**src/rtl/dvi_pattern_source.sv**
```systemverilog
// Raster timing generator with selectable test patterns for the DVI path.
// A single pixel-clock domain. The h/v counters are registered into every
// output with one cycle of latency, so sync, de, RGB, coordinates and
// frame_start all leave the block aligned with each other.
module dvi_pattern_source #(
  parameter int H_ACTIVE = 640,
  parameter int H_FP     = 16,
  parameter int H_SYNC   = 96,
  parameter int H_BP     = 48,
  parameter int V_ACTIVE = 480,
  parameter int V_FP     = 10,
  parameter int V_SYNC   = 2,
  parameter int V_BP     = 33,
  parameter int HS_POL   = 0,
  parameter int VS_POL   = 0,
  parameter int CW       = 8,
  parameter int CHK_LOG2 = 5,
  localparam int H_TOTAL = H_ACTIVE + H_FP + H_SYNC + H_BP,
  localparam int V_TOTAL = V_ACTIVE + V_FP + V_SYNC + V_BP,
  localparam int HW      = $clog2(H_TOTAL),
  localparam int VW      = $clog2(V_TOTAL)
) (
  input  logic            clk,
  input  logic            reset_n,
  input  logic            enable,
  input  logic [2:0]      mode,
  input  logic [3*CW-1:0] fg_color,
  output logic            hsync,
  output logic            vsync,
  output logic            de,
  output logic [CW-1:0]   red,
  output logic [CW-1:0]   green,
  output logic [CW-1:0]   blue,
  output logic [HW-1:0]   pixel_x,
  output logic [VW-1:0]   pixel_y,
  output logic            frame_start
);

  // Range bounds carry one extra bit so a sync that ends exactly at the
  // line/frame total still compares correctly.
  localparam int HX = HW + 1;
  localparam int VX = VW + 1;

  localparam logic [HW-1:0] H_LAST   = HW'(H_TOTAL - 1);
  localparam logic [VW-1:0] V_LAST   = VW'(V_TOTAL - 1);
  localparam logic [HX-1:0] H_ACT_X  = HX'(H_ACTIVE);
  localparam logic [HX-1:0] HS_BEG_X = HX'(H_ACTIVE + H_FP);
  localparam logic [HX-1:0] HS_END_X = HX'(H_ACTIVE + H_FP + H_SYNC);
  localparam logic [VX-1:0] V_ACT_X  = VX'(V_ACTIVE);
  localparam logic [VX-1:0] VS_BEG_X = VX'(V_ACTIVE + V_FP);
  localparam logic [VX-1:0] VS_END_X = VX'(V_ACTIVE + V_FP + V_SYNC);

  localparam logic HS_ACT = (HS_POL != 0);
  localparam logic VS_ACT = (VS_POL != 0);

  // Bars are tracked with a pixel-in-bar counter instead of dividing x.
  // A degenerate narrow raster still gets one-pixel bars.
  localparam int BAR_W_RAW = H_ACTIVE / 8;
  localparam int BAR_W     = (BAR_W_RAW < 1) ? 1 : BAR_W_RAW;
  localparam logic [HW-1:0] BAR_LAST = HW'(BAR_W - 1);

  logic [HW-1:0] h_q, h_d;
  logic [VW-1:0] v_q, v_d;
  logic [2:0]    mode_q, mode_d;
  logic [7:0]    frame_q, frame_d;
  logic [HW-1:0] bar_cnt_q, bar_cnt_d;
  logic [2:0]    bar_idx_q, bar_idx_d;

  logic          hsync_q, hsync_d;
  logic          vsync_q, vsync_d;
  logic          de_q, de_d;
  logic [CW-1:0] red_q, red_d;
  logic [CW-1:0] green_q, green_d;
  logic [CW-1:0] blue_q, blue_d;
  logic [HW-1:0] pixel_x_q, pixel_x_d;
  logic [VW-1:0] pixel_y_q, pixel_y_d;
  logic          frame_start_q, frame_start_d;

  logic          at_origin, h_wrap, v_wrap;
  logic          active, hs_on, vs_on, chk;
  logic [2:0]    mode_eff;
  logic [CW-1:0] fg_r, fg_g, fg_b;
  logic [CW-1:0] pat_r, pat_g, pat_b;
  logic [CW-1:0] x_cw, y_cw, fr_cw;

  // Position decode for the pixel currently held in the counters.
  always_comb begin
    at_origin = (h_q == '0) && (v_q == '0);
    h_wrap    = (h_q == H_LAST);
    v_wrap    = (v_q == V_LAST);
    active    = ({1'b0, h_q} < H_ACT_X) && ({1'b0, v_q} < V_ACT_X);
    hs_on     = ({1'b0, h_q} >= HS_BEG_X) && ({1'b0, h_q} < HS_END_X);
    vs_on     = ({1'b0, v_q} >= VS_BEG_X) && ({1'b0, v_q} < VS_END_X);
    // The mode loaded at (0,0) must already colour pixel (0,0).
    mode_eff  = at_origin ? mode : mode_q;
  end

  // Counter, mode-register, frame-counter and bar-tracker next state.
  always_comb begin
    h_d       = h_q;
    v_d       = v_q;
    mode_d    = mode_q;
    frame_d   = frame_q;
    bar_cnt_d = bar_cnt_q;
    bar_idx_d = bar_idx_q;
    if (enable) begin
      if (at_origin) begin
        mode_d = mode;
      end
      if (h_wrap) begin
        h_d       = '0;
        bar_cnt_d = '0;
        bar_idx_d = '0;
        if (v_wrap) begin
          v_d     = '0;
          frame_d = frame_q + 8'd1;
        end else begin
          v_d = v_q + 1'b1;
        end
      end else begin
        h_d = h_q + 1'b1;
        if (bar_cnt_q == BAR_LAST) begin
          bar_cnt_d = '0;
          if (bar_idx_q != 3'd7) begin
            bar_idx_d = bar_idx_q + 3'd1;
          end
        end else begin
          bar_cnt_d = bar_cnt_q + 1'b1;
        end
      end
    end
  end

  // Pattern generator for the current pixel, before blanking.
  always_comb begin
    fg_r  = fg_color[3*CW-1 -: CW];
    fg_g  = fg_color[2*CW-1 -: CW];
    fg_b  = fg_color[CW-1 -: CW];
    x_cw  = CW'(h_q);
    y_cw  = CW'(v_q);
    fr_cw = CW'(frame_q);
    chk   = h_q[CHK_LOG2] ^ v_q[CHK_LOG2];
    pat_r = '0;
    pat_g = '0;
    pat_b = '0;
    case (mode_eff)
      3'd0: begin
        pat_r = fg_r;
        pat_g = fg_g;
        pat_b = fg_b;
      end
      3'd1: begin
        // white, yellow, cyan, green, magenta, red, blue, black
        pat_r = {CW{~bar_idx_q[1]}};
        pat_g = {CW{~bar_idx_q[2]}};
        pat_b = {CW{~bar_idx_q[0]}};
      end
      3'd2: begin
        pat_r = chk ? ~fg_r : fg_r;
        pat_g = chk ? ~fg_g : fg_g;
        pat_b = chk ? ~fg_b : fg_b;
      end
      3'd3: begin
        pat_r = x_cw;
        pat_g = x_cw;
        pat_b = x_cw;
      end
      3'd4: begin
        pat_r = y_cw;
        pat_g = y_cw;
        pat_b = y_cw;
      end
      3'd5: begin
        pat_r = fr_cw;
        pat_g = fr_cw;
        pat_b = fr_cw;
      end
      default: begin
        pat_r = '0;
        pat_g = '0;
        pat_b = '0;
      end
    endcase
  end

  // Output next state; a frozen raster blanks and idles the syncs while
  // the coordinate outputs keep the last presented pixel.
  always_comb begin
    hsync_d       = ~HS_ACT;
    vsync_d       = ~VS_ACT;
    de_d          = 1'b0;
    red_d         = '0;
    green_d       = '0;
    blue_d        = '0;
    frame_start_d = 1'b0;
    pixel_x_d     = pixel_x_q;
    pixel_y_d     = pixel_y_q;
    if (enable) begin
      hsync_d       = hs_on ? HS_ACT : ~HS_ACT;
      vsync_d       = vs_on ? VS_ACT : ~VS_ACT;
      de_d          = active;
      frame_start_d = at_origin;
      pixel_x_d     = h_q;
      pixel_y_d     = v_q;
      if (active) begin
        red_d   = pat_r;
        green_d = pat_g;
        blue_d  = pat_b;
      end
    end
  end

  // State and output registers; reset forces every output immediately.
  always_ff @(posedge clk or negedge reset_n) begin
    if (!reset_n) begin
      h_q           <= '0;
      v_q           <= '0;
      mode_q        <= '0;
      frame_q       <= '0;
      bar_cnt_q     <= '0;
      bar_idx_q     <= '0;
      hsync_q       <= ~HS_ACT;
      vsync_q       <= ~VS_ACT;
      de_q          <= 1'b0;
      red_q         <= '0;
      green_q       <= '0;
      blue_q        <= '0;
      pixel_x_q     <= '0;
      pixel_y_q     <= '0;
      frame_start_q <= 1'b0;
    end else begin
      h_q           <= h_d;
      v_q           <= v_d;
      mode_q        <= mode_d;
      frame_q       <= frame_d;
      bar_cnt_q     <= bar_cnt_d;
      bar_idx_q     <= bar_idx_d;
      hsync_q       <= hsync_d;
      vsync_q       <= vsync_d;
      de_q          <= de_d;
      red_q         <= red_d;
      green_q       <= green_d;
      blue_q        <= blue_d;
      pixel_x_q     <= pixel_x_d;
      pixel_y_q     <= pixel_y_d;
      frame_start_q <= frame_start_d;
    end
  end

  assign hsync       = hsync_q;
  assign vsync       = vsync_q;
  assign de          = de_q;
  assign red         = red_q;
  assign green       = green_q;
  assign blue        = blue_q;
  assign pixel_x     = pixel_x_q;
  assign pixel_y     = pixel_y_q;
  assign frame_start = frame_start_q;

endmodule

```
**config.mk**
```make
export PLATFORM = asap7
export DESIGN_NAME = dvi_pattern_source
export DESIGN_NICKNAME = d
export VERILOG_FILES = /design/src/rtl/dvi_pattern_source.sv
export SDC_FILE = /design/constraint.sdc
export NUM_CORES = 1
export LEC_CHECK = 0
export ABC_AREA = 0
export ABC_CLOCK_PERIOD_IN_PS = 500
export BUFFER_PORTS_ARGS = -buffer_cell BUFx4_ASAP7_75t_R
export CAP_MARGIN = 30
export CORE_AREA = 1 1 11.4 16.7
export CORNER = TC
export DETAILED_ROUTE_END_ITERATION = 7
export DIE_AREA = 0 0 12.4 17.7
export PLACE_DENSITY = 0.79
export SETUP_SLACK_MARGIN = 30.0
export SYNTH_ARGS = -nofsm -noshare
export SYNTH_HDL_FRONTEND = slang
export SYNTH_SLANG_ARGS = --single-unit
```
**constraint.sdc**
```tcl
# times in ps, capacitances in fF
create_clock -name clk -period 500 [get_ports clk]
set_clock_uncertainty 10 [all_clocks]
set_input_delay 50 -clock clk [delete_from_list [all_inputs] [get_ports clk]]
set_output_delay 50 -clock clk [all_outputs]
set_load 2 [all_outputs]
```
**After elaboration in Yosys (flattened, before gate mapping)**

Cells that the tools add are included.

- Register bits after elaboration: 92
- Logic and storage cells: 80
- Output and inout port bits: 48

- Multiplexer cells: 26
- Bitwise logic cells: 7
- $add $sub $neg: 5
- Eq/ne operators: 9
- Reductions and logical operators: 12
- Magnitude comparators: 6

Operator list:

| kind | number |
|---|---|
| $pmux 8 s6 | 3 |
| $mux 8 | 9 |
| $mux 10 | 4 |
| $add 10x1->10 const B | 3 |
| $not 8->8 | 3 |
| $eq 10x10->1 const B | 2 |
| $logic_not 10->1 | 2 |
| $lt 10x10->1 const B | 2 |
| $lt 10x9->1 const B | 2 |
| $mux 3 | 4 |
| $eq 10x7->1 const B | 1 |
| $ge 10x10->1 const B | 1 |
| $ge 10x9->1 const B | 1 |
| $add 8x1->8 const B | 1 |
| $eq 3x2->1 const B | 2 |
| $eq 3x3->1 const B | 2 |
| $mux 1 | 6 |
| $reduce_and 3->1 | 2 |
| $logic_and 1x1->1 | 4 |
| $reduce_bool 2->1 | 2 |
| $add 3x1->3 const B | 1 |
| $eq 3x1->1 const B | 1 |
| $logic_not 3->1 | 1 |
| $ne 3x3->1 const B | 1 |
| other kinds (3) | 5 |

**Logic depth before layout (Yosys ltp)**

- Word-level depth: 7
- Mapped depth: 9
- Mapped depth without buffers: 6

**Worst setup path before layout**

Ideal clock, no wire load.

- Path kind: register to register
- From: register h_q[2]
- To: register v_q[8]
- Data required time: 471.1 ps
- Path buffers: 1
- Period minus slack after synthesis: 378.1 ps
- Cell stages (with the launch flop): 8
- Data arrival time: 349.2 ps
- Slack: 121.9 ps
- Cells stage by stage: DFFASRHQNx1 > OR4x1 > OR3x1 > BUFx3 > OR5x1 > OR2x2 > OR4x1 > XOR2x2

- Cells in the longest elaborated chain, start to end: 2

Ends and longest elaborated chain:

| what | line | text |
|---|---|---|
| from (decl) | 62 | `logic [HW-1:0] h_q, h_d;` |
| from (signal assigned) | 216 | `h_q <= '0;` |
| from (signal assigned) | 232 | `h_q <= h_d;` |
| $eq 10x10->1 | 89 | `h_wrap = (h_q == H_LAST);` |
| $reduce_and 2->1 (no line) | -- |  |
| to (signal assigned) | 233 | `v_q <= v_d;` |
| to (decl) | 63 | `logic [VW-1:0] v_q, v_d;` |

Every way passes these cells.
A chain may end at the register's enable or synchronous reset.

**Final worst setup path**

- From: register v_q[7]
- To: register green_q[4] (netlist: green[4])

- Cells in the longest elaborated chain, start to end: 7
- Elaborated cells on any way between the ends: 14

Ends and longest elaborated chain:

| what | line | text |
|---|---|---|
| $logic_not 10->1 | 88 | `at_origin = (h_q == '0) && (v_q == '0);` |
| $logic_and 1x1->1 | 88 |  |
| $mux 3 | -- |  |
| $eq 3x3->1, or another cell as far along | 146 | `case (mode_eff)` |
| $pmux 8 s6 | 146 |  |
| $mux 8 * | 205 | `if (active) begin` |
| $mux 8 * | 198 | `if (enable) begin` |
| via green_d[4] | 73 | `logic [CW-1:0] green_q, green_d;` |
| to (signal assigned) | 242 | `green_q <= green_d;` |
| to (decl) | 73 |  |

Mark *: on every way through the listed nets, which the timed path passes. The rest lies on a longest branch.

==> impl_metrics.tcl <==
set metrics [dict create \
    final-setup-viol-count 0 \
    initial_core_util 0.4942 \
    overflow 0 \
    cts-root-buf "BUFx4" \
    worstSetupStartpointType "flip-flop" \
    clk_pin_slew_worst_paths_ps 32 \
    slew_violations 0 \
    required_ps 541 \
    status "finished with violations" \
    grt_setup_unrepaired "false" \
    synth_area_per_cell_um2 0.1441 \
    fmax_mhz 2388 \
    intPower_uw 369.6 \
    wl_um 1556 \
    arrival_ps 460 \
    dp_hpwl_um 1185 \
    layout.nets 732 \
    ir_drop_mv 2.627 \
    synth_area_um2 78.85 \
    layout-drive-gt1-share 0.2999 \
    die_y_um 17.70 \
    synth_flop_cell "DFFASRHQNx1" \
    drc 0 \
    via_per_inst 6.689 \
    path_delay_family "compound AO/OA/AOI/OAI gates" \
    post-route-period-util 0.8376 \
    async_reset_ff_frac 1.000 \
    holdWs_ps -0.2525 \
    num_rows 57 \
    power_density_nw_per_um2 6063 \
    crit_path_max_fanout 18 \
    clock_latency_ps 67 \
    io_pins 78 \
    end_kind "flip-flop" \
    p_total_uw 570.4 \
    maxSlewHeadroom 0.2013 \
    finalHoldViolations 1 \
    tightest_slew_ps 255.6 \
    clockBufferDepth 2 \
    grt_max_degree 93 \
    tns_ps 0 \
    drt_iter0_drc 143 \
    combinationalPowerShare 0.309 \
    cts_tree "done" \
    pwr-share-seq 0.457 \
    htreeDepth 3 \
    p_clk_frac 0.234 \
    r2r_setup_slack_ps 81 \
    fin_crit_ps 418.8 \
    drv_cap 0 \
    first_global_vias 5260 \
    gp_congestion 0.5756 \
    cts.sinks 92 \
    hold_class "primary input to async pin" \
    numPortBuffers 77 \
    syn_to_final_growth_pct 19.30 \
    path_class "flip-flop to flip-flop" \
    wl_per_cell_um 1.895 \
    grt_pass1_wl_um 2535 \
    synth_cells 547 \
    p_switching_uw 200.7 \
    ys_types 33 \
    ys_seq_area_frac 0.4423 \
    dieArea_um2 219.5 \
    swShare 0.3519 \
    cts_buffers 9 \
    ys_ff_latch 92 \
    ant_nets 0 \
    core_area_um2 159.6 \
    firstDrtPassIters 4 \
    mostFrequentLayoutCells "DFFASRHQNx1, TIEHIx1, INVx1" \
    slowest_delay_ps 87 \
    p_leak_uw 0.06642 \
    ys_warn_count 1 \
    diodes 0 \
    failed_checks "hold timing" \
    path_cells "AND5x1, AND2x2, NAND2x1, AO21x1, OAI22x1, OA31x2" \
    vias 5492 \
    path_buf_inv 0 \
    die_w_um 12.40 \
    slowest_stage "DFFASRHQNx1" \
    track_usage 0.08830 \
]
[cells by family (layout without fill, tap and decap cells)]
family                    Yosys count  after routing  synth area share
AOI/OAI and AO/OA                 123            123            0.2141
xor gates and xnor gates           21             21           0.04271
buffers and inverters             130            199           0.09024
DFF                                92             92            0.4423
other                               1             92         0.0005547
and+or+nand+nor                   180            180            0.2101
[what timing repair did]
action | in CTS | in global routing
setup buffers | 0 | 0
hold buffers | 0 | 2
gates resized for setup | 0 | 0
hold endpoints to repair | 0 | 2
setup endpoints to repair | 0 | 0
[layout make-up]
class,instances,area [um2]
inverter,89,3.893
multi-input combinational,324,36.81
tap,114,3.324
fill,834,65.49
timing repair buffer,94,9.317
sequential,92,34.88
clock inverter,5,0.5249
clock buffer,11,1.298
tie,92,4.024
[flip-flops by register name, summed over array words and instances, names as in the netlist]
| signal | count |
|---|---|
| bar_cnt_q | 10 |
| bar_idx_q | 3 |
| blue | 8 |
| de | 1 |
| fr_cw | 8 |
| frame_start | 1 |
| green | 8 |
| h_q | 10 |
| hsync | 1 |
| mode_q | 3 |
| pixel_x | 10 |
| pixel_y | 10 |
| red | 8 |
| v_q | 10 |
| vsync | 1 |
[worst paths after layout]
kind / end / depth (start not counted) / from
setup / recovery: green[4]$_DFF_PN0_ / 6 / v_q[7]$_DFFE_PN0P_
hold / removal: pixel_x[2]$_DFFE_PN0P_ / 1 / reset_n
setup reg to reg: green[4]$_DFF_PN0_ / 6 / v_q[7]$_DFFE_PN0P_
hold reg to reg: bar_cnt_q[3]$_DFFE_PN0P_ / 2 / bar_cnt_q[3]$_DFFE_PN0P_
max in group asynchronous: vsync$_DFF_PN1_ / 1 / reset_n
min in group clk: mode_q[1]$_DFFE_PN0P_ / 2 / mode[1]
[per-layer routing]
metal | vias to the layer above | GRT usage | routed length, um
M4 | 70 | 0.02070 | 113
M5 | 0 | 0.03210 | 72
M3 | 322 | 0.2072 | 903
M2 | 3036 | 0.1653 | 468
M1 | 2064 | - | -
M6 | 0 | 0 | 0
M7 | - | 0 | 0
[through the flow]
step | utilization | std cells | instance area, um2 | setup WS (ps) | hold WS, ps
6_report | 0.5895 | 821 | 94.07 | 81.22 | -0.2525
5_1_grt | 0.5895 | 821 | 94.07 | 67.60 | 6.788
4_1_cts | 0.5886 | 819 | 93.92 | 81.45 | 0.02026
3_5_place_dp | 0.5772 | 803 | 92.10 | 86.70 | 62.03
3_3_place_gp | 0.5772 | 803 | 92.10 | 89.18 | 60.15
2_1_floorplan | - | 638 | 82.83 | 121.9 | 13.33
[synth_stat cells, types with 11 or more instances]
library cell  count  area share
DFFASRHQNx1      92        0.44
AO21x1           21       0.023
OAI21x1          11       0.016
AND2x2           15       0.017
INVx1            89       0.049
XOR2x2           16       0.033
AND3x1           43       0.048
OR3x1            47       0.052
OA21x2           22       0.028
NAND2x1          32       0.036
OA31x2           24       0.067
BUFx2            31       0.029
AOI22x1          24       0.044
[power groups by stage]
stage / combinational, uW / sequential (uW) / clock [uW]
6_report: 176 / 261 / 134
5_1_grt: 185 / 263 / 142
4_1_cts: 176 / 260 / 135
3_5_place_dp: 175 / 266 / 0
3_3_place_gp: 172 / 265 / 0
2_1_floorplan: 142 / 254 / 0
Power figures use the tool's default switching activity.
